--- config.mk ---
export PLATFORM = asap7
export DESIGN_NAME = actor_token_fifo
export DESIGN_NICKNAME = d
export VERILOG_FILES = /design/src/rtl/actor_token_fifo_pkg.sv /design/src/rtl/actor_token_fifo_ram.sv /design/src/rtl/actor_token_fifo.sv
export SDC_FILE = /design/constraint.sdc
export NUM_CORES = 1
export LEC_CHECK = 0
export ABC_CLOCK_PERIOD_IN_PS = 520
export BUFFER_PORTS_ARGS = -buffer_cell BUFx2_ASAP7_75t_R
export CAP_MARGIN = 20
export CELL_PAD_IN_SITES_DETAIL_PLACEMENT = 0
export CELL_PAD_IN_SITES_GLOBAL_PLACEMENT = 1
export CORE_ASPECT_RATIO = 0.7
export CORE_MARGIN = 1.5
export CORE_UTILIZATION = 48
export CORNER = TC
export DETAILED_ROUTE_END_ITERATION = 7
export PLACE_DENSITY_LB_ADDON = 0.1
export SETUP_SLACK_MARGIN = 10.0
export SYNTH_ARGS = -nofsm -noshare
export SYNTH_HDL_FRONTEND = slang
export SYNTH_SLANG_ARGS = --single-unit
--- constraint.sdc ---
# times in ps, capacitances in fF
create_clock -name CLK -period 520 [get_ports CLK]
set_input_delay 78 -clock CLK [delete_from_list [all_inputs] [get_ports CLK]]
set_output_delay 78 -clock CLK [all_outputs]
set_load 1 [all_outputs]
--- src/rtl/actor_token_fifo_pkg.sv ---
// -----------------------------------------------------------------------------
// actor_token_fifo_pkg
// Shared constants and helpers for the actor token FIFO.
//   COUNT_W        : width of the dataflow token-count fields (In_COUNT/Out_COUNT)
//   DEFAULT_WIDTH  : default token data width
//   DEFAULT_DEPTH  : default token capacity (power of two, >= 2)
//   clog2()        : ceiling log2, used to size pointers and the occupancy counter
// -----------------------------------------------------------------------------
package actor_token_fifo_pkg;

  localparam int COUNT_W       = 16;
  localparam int DEFAULT_WIDTH = 8;
  localparam int DEFAULT_DEPTH = 16;

  // Ceiling log2; clog2(1) = 0, clog2(2) = 1, clog2(16) = 4, clog2(17) = 5.
  function automatic int clog2(input int value);
    int result;
    int v;
    result = 0;
    v      = value - 1;
    while (v > 0) begin
      result = result + 1;
      v      = v >> 1;
    end
    return result;
  endfunction

endpackage : actor_token_fifo_pkg

--- src/rtl/actor_token_fifo_ram.sv ---
// -----------------------------------------------------------------------------
// actor_token_fifo_ram
// Token storage for actor_token_fifo: DEPTH x WIDTH array with a synchronous
// write port and an asynchronous (combinational) read port. Contents are not
// reset; the owning FIFO only ever reads locations it has written since reset.
// Ports:
//   clk_i    : clock
//   we_i     : write enable, write happens at the rising edge
//   waddr_i  : write address
//   wdata_i  : write data
//   raddr_i  : read address
//   rdata_o  : read data, follows raddr_i combinationally
// -----------------------------------------------------------------------------
module actor_token_fifo_ram
  import actor_token_fifo_pkg::*;
#(
  parameter int WIDTH = DEFAULT_WIDTH,
  parameter int DEPTH = DEFAULT_DEPTH,
  parameter int AW    = clog2(DEPTH)
) (
  input  logic             clk_i,
  input  logic             we_i,
  input  logic [AW-1:0]    waddr_i,
  input  logic [WIDTH-1:0] wdata_i,
  input  logic [AW-1:0]    raddr_i,
  output logic [WIDTH-1:0] rdata_o
);

  logic [WIDTH-1:0] mem_q [DEPTH];

  always_ff @(posedge clk_i) begin
    if (we_i) begin
      mem_q[waddr_i] <= wdata_i;
    end
  end

  assign rdata_o = mem_q[raddr_i];

endmodule : actor_token_fifo_ram

--- src/rtl/actor_token_fifo.sv ---
// -----------------------------------------------------------------------------
// actor_token_fifo
// Single-clock token FIFO sitting between a dataflow producer output port and a
// consumer input port.
//
// Handshake (both sides): a transfer happens at a rising edge iff the offering
// side's SEND and the accepting side's RDY/ACK term are both high in that
// cycle. On the input side In_RDY depends only on registered state and RESET,
// so the producer can gate In_SEND with it; In_ACK = In_SEND & In_RDY reports
// the accepted token in the same cycle. On the output side Out_SEND means a
// head token is present on Out_DATA; the consumer pulses Out_ACK to take it.
// Offers made without the matching ready term are dropped and latched into the
// sticky Ovf_ERR / Udf_ERR flags.
//
// Ports:
//   CLK, RESET         : clock, synchronous active-high reset
//   In_DATA/In_SEND    : producer token and offer strobe
//   In_COUNT           : producer tokens-per-firing (not used by the FIFO)
//   In_RDY/In_ACK      : space available / token accepted this cycle
//   Out_DATA/Out_SEND  : head token (0 when empty) / FIFO not empty
//   Out_COUNT          : tokens held, zero-extended to COUNT_W
//   Out_ACK            : consumer takes the head token
//   Ovf_ERR/Udf_ERR    : sticky overflow / underflow flags
// -----------------------------------------------------------------------------
module actor_token_fifo
  import actor_token_fifo_pkg::*;
#(
  parameter int WIDTH = DEFAULT_WIDTH,
  parameter int DEPTH = DEFAULT_DEPTH
) (
  input  logic               CLK,
  input  logic               RESET,
  input  logic [WIDTH-1:0]   In_DATA,
  input  logic               In_SEND,
  input  logic [COUNT_W-1:0] In_COUNT,
  output logic               In_RDY,
  output logic               In_ACK,
  output logic [WIDTH-1:0]   Out_DATA,
  output logic               Out_SEND,
  output logic [COUNT_W-1:0] Out_COUNT,
  input  logic               Out_ACK,
  output logic               Ovf_ERR,
  output logic               Udf_ERR
);

  localparam int PTR_W = clog2(DEPTH);
  localparam int OCC_W = PTR_W + 1;
  localparam logic [OCC_W-1:0] FULL_OCC = OCC_W'(DEPTH);
  localparam logic [PTR_W-1:0] PTR_ONE  = PTR_W'(1);
  localparam logic [OCC_W-1:0] OCC_ONE  = OCC_W'(1);

  if (DEPTH < 2 || (DEPTH & (DEPTH - 1)) != 0) begin : g_bad_depth
    $error("actor_token_fifo: DEPTH must be a power of two and >= 2");
  end

  // ---------------------------------------------------------------------------
  // State
  // ---------------------------------------------------------------------------
  logic [PTR_W-1:0] wr_ptr_q, wr_ptr_d;
  logic [PTR_W-1:0] rd_ptr_q, rd_ptr_d;
  logic [OCC_W-1:0] occ_q,    occ_d;
  logic             ovf_q,    ovf_d;
  logic             udf_q,    udf_d;

  logic             not_full;
  logic             not_empty;
  logic             push;
  logic             pop;
  logic [WIDTH-1:0] ram_rdata;

  // The token-count field is carried for protocol completeness only.
  logic unused_in_count;
  assign unused_in_count = ^In_COUNT;

  // ---------------------------------------------------------------------------
  // Handshake terms. Both come from registered occupancy, so In_RDY has no
  // path from Out_ACK: a pop while full frees the slot only at the next edge.
  // ---------------------------------------------------------------------------
  assign not_full  = (occ_q < FULL_OCC);
  assign not_empty = (occ_q != '0);

  assign In_RDY   = not_full & ~RESET;
  assign push     = In_SEND & In_RDY;
  assign In_ACK   = push;

  // RESET also masks pop so that the reset edge cannot move the read pointer;
  // the reset branch below overrides everything anyway.
  assign pop      = Out_ACK & not_empty & ~RESET;

  assign Out_SEND  = not_empty;
  assign Out_DATA  = not_empty ? ram_rdata : '0;
  assign Out_COUNT = COUNT_W'(occ_q);
  assign Ovf_ERR   = ovf_q;
  assign Udf_ERR   = udf_q;

  // ---------------------------------------------------------------------------
  // Next-state logic
  // ---------------------------------------------------------------------------
  always_comb begin
    wr_ptr_d = wr_ptr_q;
    rd_ptr_d = rd_ptr_q;
    occ_d    = occ_q;
    ovf_d    = ovf_q;
    udf_d    = udf_q;

    // Pointers are exactly log2(DEPTH) bits, so +1 wraps modulo DEPTH.
    if (push) begin
      wr_ptr_d = wr_ptr_q + PTR_ONE;
    end
    if (pop) begin
      rd_ptr_d = rd_ptr_q + PTR_ONE;
    end

    // Simultaneous push and pop leaves occupancy unchanged.
    unique case ({push, pop})
      2'b10:   occ_d = occ_q + OCC_ONE;
      2'b01:   occ_d = occ_q - OCC_ONE;
      default: occ_d = occ_q;
    endcase

    if (In_SEND && !In_RDY) begin
      ovf_d = 1'b1;
    end
    if (Out_ACK && !not_empty) begin
      udf_d = 1'b1;
    end
  end

  always_ff @(posedge CLK) begin
    if (RESET) begin
      wr_ptr_q <= '0;
      rd_ptr_q <= '0;
      occ_q    <= '0;
      ovf_q    <= 1'b0;
      udf_q    <= 1'b0;
    end else begin
      wr_ptr_q <= wr_ptr_d;
      rd_ptr_q <= rd_ptr_d;
      occ_q    <= occ_d;
      ovf_q    <= ovf_d;
      udf_q    <= udf_d;
    end
  end

  // ---------------------------------------------------------------------------
  // Storage. push is already gated by RESET through In_RDY, so a token offered
  // in the reset cycle is never written.
  // ---------------------------------------------------------------------------
  actor_token_fifo_ram #(
    .WIDTH (WIDTH),
    .DEPTH (DEPTH),
    .AW    (PTR_W)
  ) u_ram (
    .clk_i   (CLK),
    .we_i    (push),
    .waddr_i (wr_ptr_q),
    .wdata_i (In_DATA),
    .raddr_i (rd_ptr_q),
    .rdata_o (ram_rdata)
  );

endmodule : actor_token_fifo

==> results of run 1 <==
-- cell usage in the layout, fill, tap and decap left out, types with 3 or more instances in the layout --
cell / count
BUFx10: 17
BUFx2: 29
DFFHQNx1: 146
TIELOx1: 11
NAND2x1: 103
INVx5: 6
OR3x1: 7
AO21x2: 6
OA21x2: 51
AND4x1: 4
INVx3: 5
OAI21x1: 4
NOR2x1: 70
AO21x1: 117
AND3x1: 42
OR4x1: 10
OR5x1: 5
AO22x1: 8
AND2x2: 16
XNOR2x2: 3
BUFx3: 5
INVx1: 84
OA211x2: 48
-- where the power goes --
group	total, mW	switching, mW	internal, mW
Sequential	0.435	0.0325	0.402
Clock	0.305	0.146	0.159
Combinational	0.302	0.138	0.164
-- per-stage QoR --
stage | power, mW | instance area [µm²] | setup slack [ps] | hold slack (ps)
after floorplan | 0.6822 | 102.1 | 134.0 | 63.64
after global placement | 0.7471 | 101.3 | 108.6 | 64.89
after detailed placement | 0.7488 | 101.3 | 109.7 | 65.14
after CTS | 1.047 | 106.4 | 38.25 | 31.48
after global routing | 1.074 | 106.4 | 19.88 | 30.94
final | 1.042 | 106.4 | 26.39 | 34.96
-- worst max-delay path, stage by stage, from the launching register on --
cell      delay (ps)
DFFHQNx3          99
BUFx6f            50
OA211x2           63
OR4x1             36
AO21x1            25
BUFx2             22
-- cell families (layout without fill, tap and decap cells) --
| kind of cell | Yosys count | after routing |
|---|---|---|
| XOR/XNOR | 4 | 4 |
| AO/OA/AOI/OAI | 238 | 238 |
| flip-flops | 147 | 147 |
| buffers and inverters | 152 | 154 |
| AND/OR/NAND/NOR | 264 | 264 |
| adder cells (fa/ha/maj) | 2 | 2 |
| other | 1 | 11 |
-- flip-flops by register name, indices dropped and copies added (netlist names), named ones only --
name and count:
wr_ptr_q 4, rd_ptr_q 4, u_ram.mem_q 128, occ_q 5
Udf_ERR 1, Ovf_ERR 1
-- path summary, 6_finish.rpt --
kind,from,to,slack [ps]
worst max-delay path,flop,Out_DATA[3],26
worst min-delay path,Out_ACK,Udf_ERR$_SDFFE_PP0P_,35
worst max register to register,occ_q[4]$_SDFFE_PP0P_,occ_q[3]$_SDFFE_PP0P_,114
worst min register to register,u_ram.mem_q[3][5]$_DFFE_PP_,u_ram.mem_q[3][5]$_DFFE_PP_,65
-- layout make-up --
class	count	area [µm²]
well taps	88	2.566
fillers	1085	99.54
clock inverters	13	1.429
repair buffers	36	2.843
tie cells	11	0.4811
inverters	86	3.864
multi-input cells	508	48.62
clock buffers	19	3.689
flip-flops and latches	147	42.89
-- metal layers --
| metal | part of all wire | global-route usage |
|---|---|---|
| M2 | 0.47 | 0.2149 |
| M3 | 0.42 | 0.1398 |
| M4 | 0.088 | 0.02790 |
| M5 | 0.017 | 0.01778 |
| M6 | 0 | 0 |
| M7 | 0 | 0 |
==> impl_results.md, run 1 <==
- Status: completed
- HP Class: input pin to flop
- Clock Skew: approximately 4.6 ps
- Fraction of synthesized cell area taken by the top area cell type: 0.4214
- Final Hold Vio Count: 0
- # resized after CTS: 0
- PD cells: 9791 nW/µm²
- Least-Margin Pin Slew: approximately 170 ps
- Adder-Cell Fraction of Synth Area: 0.004014
- CTS tree: built
- M3 wire length: 868 µm
- Leak Pwr: ~99 nW
- Die Area: 309.6 µm²
- Area grow syn2layout: 4.601%
- Fin crit period: 493.6 ps
- Synth Area per Inst: between 0.1 and 0.15 µm²
- Unrepaired setup endpoints after global routing: false
- Compound-gate portion of the synthesized area: 0.2338
- Clk sinks: 147
- Post CTS Setup Buffer Count: 0
- Combinational family with the most area after synthesis: simple AND/OR/NAND/NOR gates
- Post-synth ARST share: 0
- Crit-path max FO: 64
- WP data required: 442 ps
- Final core utilization: 0.5166
- Starting Density: 0.4939
- Hpwl dp: 1384 µm
- Die width: 20.40 µm
- Worst setup EP type: output port
- Setup TNS: 0 ps
- Std-Cell Rows: 44
- Largest net degree at the start of global routing: 65
- Max-cap violation count: 0
- Ports: 57
- Via count: 6660
- Yosys cell types: 35
- WL per Instance: between 2 and 2.5 µm
- CTS clk-pin slew, worst paths: 16 ps
- Max Fclk: roughly 2000 MHz
- Crit path kind: flop to output port
- Final period util: 0.9493
- H-tree level count: 4
- Worst-case clock buffer depth: 2
- M2 wire length: 963 µm
- Global placement routability congestion: 0.5494
- Total GRT Usage: 0.08177
- Die Ht: ~15 µm
- Total placed cells including tap cells: 876
- Post-synthesis simple-gate area fraction: 0.2339
- Core ar.: 205.9 µm²
- Post-route insts no fill: just over 900
- Layout Nets: 837
- Xor/xnor share of the synthesized area: 0.006307
- Global-route wire length before repair: 3132 µm
- Root Buffer: BUFx4
- Yosys warning count: 1
- Synth top area cells: DFFHQNx1 (42%), AO21x1 (10%), NAND2x1 (8.9%), NOR2x1 (6.0%), OA211x2 (5.5%)
- DRT Pass-1 Iters: 4
- TritonCTS Buffers: 17
- Synth cell count leaders: DFFHQNx1 (147), AO21x1 (117), NAND2x1 (103)
- # setup viols final: 0
- Via/cell ratio: ~7.3
- Most common cell in the netlist: DFFHQNx1
- Worst reg-to-reg path cell count: 11
- Post-synth top flop: DFFHQNx1
- Slew headroom: 0.4816
- Share of layout cells above drive strength 1: 0.2463
- Total Routed Length: around 2000 µm
- M4 wire len: 180 µm
- Gr ovfl total: 0
- Cells on Worst Hold Path: 3
- Remaining antenna violation count after routing: 0
- Startpoint Class: flop
- Vias in the first global route: 5853
- Critical Path AT: 416 ps
- Max VDD drop: 2.568 mV
- Number of inserted diodes: 0
- Detailed Route Iter0 Violations: 131
- CTS Hold Buffers Added: 0
- Final Max Tran Viols: 0
- Cell accounting for the most synthesized area: DFFHQNx1
- Sequential share of the synthesized area: 0.4214
- DRC Markers: 0
- Flops & latches, synth: 147
- Area of the mapped netlist: 101.7 µm²
- Worst-Skew Late Latency: approximately 84 ps
- Mapped Cells: 808
- Port bufs: 29
Note: power is estimated with default switching activity, not from simulation.
==> inputs of run 2 (changes only) <==
--- a/config.mk
+++ b/config.mk
@@ -15,6 +15,7 @@
 export CORE_UTILIZATION = 48
 export CORNER = TC
 export DETAILED_ROUTE_END_ITERATION = 7
+export GPL_ROUTABILITY_DRIVEN = 0
 export PLACE_DENSITY_LB_ADDON = 0.1
 export SETUP_SLACK_MARGIN = 10.0
 export SYNTH_ARGS = -nofsm -noshare
==> constraint.sdc (replaced) <==
# times in ps, capacitances in fF
create_clock -name CLK -period 520 [get_ports CLK]
set_input_delay 104 -clock CLK [delete_from_list [all_inputs] [get_ports CLK]]
set_output_delay 104 -clock CLK [all_outputs]
set_load 1 [all_outputs]
==> run 2 against run 1 <==
Clock skew up 0.26 ps. Clock power grew 5%. Worst setup slack lost 4.6 ps. Non-clock buffer count is 4 higher. Sequential share of layout area decreased by 0.57 points. Register-to-register slack worse by 5 ps. Global-route usage about the same. Via count is 2.1% higher. Clock-buffer cell count grew 6. Critical endpoint is now Out_DATA[0]. Largest cell class unchanged.
==> impl_results.md, run 2 (synthesized netlist as in run 1, its figures left out) <==
- Die Area: 309.6 µm²
- # resized after CTS: 0
- Largest net degree at the start of global routing: 129
- Internal power: approximately 0.76 mW
- Detailed Route Iter0 Violations: 177
- Max Fclk: 2007 MHz
- Number of inserted diodes: 0
- Vias in the first global route: 5934
- Root Buffer: BUFx4
- Max-cap violation count: 0
- PD cells: 9860 nW/µm²
- Std-Cell Rows: 44
- Area taken by multi-input logic gates: 48.62 µm²
- DRT Pass-1 Iters: 3
- DRC Markers: 0
- Die width: 20.40 µm
- Logic pwr share: 0.291
- Port bufs: 29
- Post-route insts no fill: about 910
- CP Buf/Inv Count: 3
- TritonCTS Buffers: 17
- Critical Path AT: 394 ps
- Largest reg by FF count: u_ram.mem_q
- CP max stage cell: DFFHQNx3
- Clock share of power: 0.300
- CTS tree: built
- Gr ovfl total: 0
- Post CTS Setup Buffer Count: 0
- Top Registers: u_ram.mem_q x128, occ_q x5
- Ports: 57
- Total GRT Usage: 0.08212
- Reg power frac: 0.409
- Largest register FFs: 128
- Critical Path Max Stage Delay: between 60 and 70 ps
- Area grow syn2layout: 6.135%
- Fillers: approximately 1100
- Slew headroom: 0.4751
- Die Ht: ~15 µm
- Critical-path cell list: BUFx10 -> BUFx24 -> OA211x2 -> AO21x1 -> AO22x1 -> AO21x1 -> BUFx2
- WL per Instance: 2.336 µm
- Final Hold Vio Count: 0
- Startpoint Class: flop
- # setup viols final: 0
- Worst setup EP type: output port
- H-tree level count: 4
- Least-Margin Pin Slew: 168.0 ps
- WHS: approximately 62 ps
- Via count: 6803
- Fin crit period: 498.2 ps
- CTS clk-pin slew, worst paths: ~15 ps
- Total placed cells including tap cells: 875
- Sw power: 0.3054 mW
- CTS Hold Buffers Added: 0
- Starting Density: 0.4939
- Share of layout cells above drive strength 1: 0.2503
- Worst-case clock buffer depth: 2
- Core ar.: 205.9 µm²
- Via/cell ratio: 7.468
- Crit-path max FO: between 40 and 50
- Clock Skew: a little under 5 ps
- WP data required: 416 ps
- Remaining antenna violation count after routing: 0
- Net Sw Frac: 0.2869
- Clk sinks: 147
- Total Routed Length: 2128 µm
- Most frequent cells in the layout: DFFHQNx1 (145), AO21x1 (117), NAND2x1 (103), INVx1 (84), NOR2x1 (70)
- Leak Pwr: 104.1 nW
- Worst-Skew Late Latency: 83 ps
- Unrepaired setup endpoints after global routing: true
- HP Class: input pin to flop
- Most common cell after layout, fill and taps aside: DFFHQNx1
- Delay-heaviest family, CP: compound AO/OA/AOI/OAI gates
- Final Max Tran Viols: 0
- Setup TNS: 0 ps
- Final period util: 0.9580
- Layout Nets: 841
- Max VDD drop: 2.659 mV
- Global-route wire length before repair: 3153 µm
- Seq. cell area: 42.91 µm²
- Hpwl dp: roughly 1400 µm
- Most frequent cell on the critical path: AO21x1
- Status: completed
- Crit path kind: flop to output port
[run 2: changes by cell type in the layout (fill, tap and decap cells not counted)]
cell          delta
BUFx10           +2
BUFx16f          +3
BUFx2            +2
BUFx24           +2
BUFx4f           +2
BUFx6f           -2
BUFx8            +1
CKINVDCx5p33     -1
DFFHQNx1         -1
DFFHQNx2         +1
INVx5            -4
INVx6            -2
[run 2: layout make-up]
class	count	share of cell area
Clock buffer	25	0.04363
Multi-Input combinational cell	508	0.4504
Inverter	86	0.03579
Clock inverter	6	0.004322
Timing Repair Buffer	40	0.04011
Sequential cell	147	0.3975
Tie cell	11	0.004457
Tap cell	88	0.02377
[run 2: worst paths after layout]
kind / from / cells after the start / to / slack [ps]
min: Out_ACK / 3 / Udf_ERR$_SDFFE_PP0P_ / 62
max reg2reg: occ_q[4]$_SDFFE_PP0P_ / 11 / occ_q[3]$_SDFFE_PP0P_ / 109
min reg2reg: u_ram.mem_q[10][1]$_DFFE_PP_ / 2 / u_ram.mem_q[10][1]$_DFFE_PP_ / 66
max: flop / 7 / Out_DATA[0] / 22
[run 2: per-layer routing]
metal,global-route usage,routed length (µm),vias to the layer above
M7,0,0,-
M6,0,0,0
M5,0.02017,43,0
M4,0.02778,200,33
M3,0.1430,916,367
M2,0.2110,967,3732
M1,-,-,2671
[run 2: worst min-delay path, stage by stage]
cell and delay [ps]:
BUFx2 17, AO21x1 20, AND2x2 18
[run 2: stage by stage]
| step | util | area [µm²] | power [mW] | setup slack [ps] |
|---|---|---|---|---|
| floorplan | - | 102.1 | 0.6822 | 128.1 |
| global placement | 0.4914 | 101.2 | 0.7474 | 89.72 |
| detailed placement | 0.4914 | 101.2 | 0.7498 | 87.27 |
| CTS | 0.5165 | 106.4 | 1.062 | 15.64 |
| global route | 0.5242 | 108.0 | 1.096 | 9.440 |
| finish | 0.5242 | 108.0 | 1.064 | 21.82 |
[run 2: power groups by stage]
stage	Combinational (mW)	Sequential, mW	Clock (mW)
after floorplan	0.243	0.440	0
after global placement	0.302	0.445	0
after detailed placement	0.304	0.446	0
after CTS	0.306	0.435	0.321
after global routing	0.326	0.437	0.333
final	0.310	0.435	0.319
==> inputs of run 3 (changes only) <==
--- a/config.mk
+++ b/config.mk
@@ -17,6 +17,7 @@
 export DETAILED_ROUTE_END_ITERATION = 7
 export GPL_ROUTABILITY_DRIVEN = 0
 export PLACE_DENSITY_LB_ADDON = 0.1
+export REMOVE_ABC_BUFFERS = 1
 export SETUP_SLACK_MARGIN = 10.0
 export SYNTH_ARGS = -nofsm -noshare
 export SYNTH_HDL_FRONTEND = slang
==> run 3 against run 2 <==
Clock-buffer cell count is 4 lower. Register-to-register slack hardly changed. Critical path depth is 1 lower. Largest power group unchanged. Non-clock buffer count shrank 4. Sequential share of layout area grew 0.18 points. Maximum frequency up 0.47%. Critical path type unchanged. Die area unchanged. Final cell count fell by 0.33%. Hold slack lost 2.1 ps. Combinational power fell by 2%.
==> impl_results.md, run 3 (synthesized netlist as in run 1, its figures left out) <==
- CP Buf/Inv Count: 2
- Core ar.: 205.9 µm²
- WP data required: between 400 and 500 ps
- Layout Nets: 837
- Final Power: 1.104 mW
- # resized after CTS: 0
- Clock share of power: 0.333
- Ports: 57
- Status: completed
- Most frequent cell on the critical path: AO21x1
- Hold Path Origin: Out_ACK
- DRT Pass-1 Iters: 4
- Grt M3 use: 0.1506
- Hold Path End: Udf_ERR$_SDFFE_PP0P_
- Std-Cell Rows: 44
- Largest register FFs: 128
- M3 wire length: 925 µm
- Root Buffer: BUFx4
- Setup WS pre-CTS: 85.00 ps
- DRC Markers: 0
- Via/cell ratio: 7.488
- Detailed Route Iter0 Violations: 133
- Crit path kind: flop to output port
- Area grow syn2layout: 5.634%
- Delay-heaviest family, CP: compound AO/OA/AOI/OAI gates
- Gr ovfl total: 0
- Largest net degree at the start of global routing: about 110
- Critical Path AT: between 300 and 400 ps
- Final Max Tran Viols: 0
- Max-cap violation count: 0
- Most frequent cells in the layout: DFFHQNx1 (146), AO21x1 (117), NAND2x1 (103), INVx1 (84), NOR2x1 (70)
- Startpoint Class: flop
- Top Registers: u_ram.mem_q x128, occ_q x5
- CTS Hold Buffers Added: 0
- Sw power: around 0.32 mW
- Worst-case clock buffer depth: 2
- Crit-path max FO: 108
- Total Routed Length: between 2000 and 2500 µm
- Port bufs: 29
- Most common cell after layout, fill and taps aside: DFFHQNx1
- Worst R2R Setup Slack: 109 ps
- # setup viols final: 0
- Starting Density: 0.4939
- Critical Path Max Stage Delay: 75 ps
- CTS clk-pin slew, worst paths: 16 ps
- H-tree level count: 4
- M4 wire len: 166 µm
- FF-to-FF End: occ_q[3]$_SDFFE_PP0P_
- Post CTS Setup Buffer Count: 0
- Logic pwr share: 0.276
- Max VDD drop: 3.154 mV
- M2 Use GR: 0.2156
- Die Ht: between 15 and 20 µm
- M4 usage in global routing: 0.02538
- Fin crit period: between 400 and 500 ps
- WL per Instance: 2.327 µm
- Clock Skew: 5.410 ps
- Remaining antenna violation count after routing: 0
- Least-Margin Pin Slew: 173.3 ps
- Hpwl dp: 1373 µm
- Worst-Skew Late Latency: 84 ps
- Total GRT Usage: 0.08356
- Unrepaired setup endpoints after global routing: false
- Max Fclk: 2017 MHz
- Net Sw Frac: 0.2862
- Worst setup EP type: output port
- Final period util: 0.9536
- Die width: slightly above 20 µm
- Slew headroom: 0.4583
- M2 wire length: between 900 and 1000 µm
- Leak Pwr: just over 100 nW
- CP max stage cell: DFFHQNx3
- Final Hold Vio Count: 0
- Global-route wire length before repair: about 3200 µm
- Vias in the first global route: between 6000 and 7000
- Worst setup margin: 24.14 ps
- Share of layout cells above drive strength 1: 0.2463
- Worst reg-to-reg path cell count: 11
- PD cells: 10270 nW/µm²
- Cells on Worst Hold Path: 3
- Worst r2r src: occ_q[4]$_SDFFE_PP0P_
- Number of inserted diodes: 0
- Die Area: 309.6 µm²
- Reg power frac: 0.392
- Internal power: 0.7879 mW
- Via count: 6799
- Clk sinks: 147
- Critical-path cell list: BUFx12f -> OA211x2 -> AO21x1 -> AO22x1 -> AO21x1 -> BUFx2
- Largest reg by FF count: u_ram.mem_q
- TritonCTS Buffers: 17
- HP Class: input pin to flop
- CTS tree: built
- GR peak layer: M2
[run 3: cell count changes in the layout (fill, tap and decap cells not counted), sizes merged]
cell | before | now
INV | 92 | 97
BUF | 65 | 57
[run 3: stage by stage]
| stage | std cells | TNS, ps | hold WS [ps] | util | cell area (µm²) |
|---|---|---|---|---|---|
| floorplan | 752 | -1443 | 63.64 | - | 95.83 |
| global placement | 876 | 0 | 64.89 | 0.4918 | 101.3 |
| detailed placement | 876 | 0 | 65.11 | 0.4918 | 101.3 |
| CTS | 908 | 0 | 58.58 | 0.5215 | 107.4 |
| global route | 908 | 0 | 56.79 | 0.5217 | 107.4 |
| finish | 908 | 0 | 60.43 | 0.5217 | 107.4 |
[run 3: per-layer routing]
layer  vias to the layer above  part of all wire
M4                          32             0.079
M6                           0                 0
M1                        2664                 -
M7                           -                 0
M2                        3783              0.47
M5                           0             0.012
M3                         320              0.44
[run 3: layout make-up]
cell class | instances | area, µm²
Clock buffer | 21 | 5.118
Multi-Input combinational cell | 508 | 48.62
Timing Repair Buffer | 36 | 2.901
Tie cell | 11 | 0.4811
Inverter | 86 | 3.864
Sequential cell | 147 | 42.89
Tap cell | 88 | 2.566
Clock inverter | 11 | 0.9914
Fill cell | 1061 | 98.49
[run 3: power by group through the flow]
stage                     clock network, mW  registers, mW  logic (mW)
after global placement                    0          0.443       0.303
after detailed placement                  0          0.444       0.305
after CTS                             0.370          0.433       0.306
final                                 0.367          0.432       0.304
after floorplan                           0          0.447       0.225
after global routing                  0.380          0.434       0.321
[run 3: how the worst max path moves through the flow]
stage / end / start / cells past startpoint / slack, ps
2_1_floorplan: Out_DATA[2] / flop / 4 / -180
3_3_place_gp: occ_q[3]$_SDFFE_PP0P_ / In_SEND / 12 / 89
3_5_place_dp: occ_q[3]$_SDFFE_PP0P_ / In_SEND / 12 / 85
4_1_cts: Out_DATA[0] / flop / 6 / 28
5_1_grt: Out_DATA[0] / flop / 6 / 14
6_report: Out_DATA[5] / flop / 6 / 24
[run 3: tightest hold or removal path: stages]
cell	delay (ps)
BUFx2	17
AO21x1	20
AND2x2	18
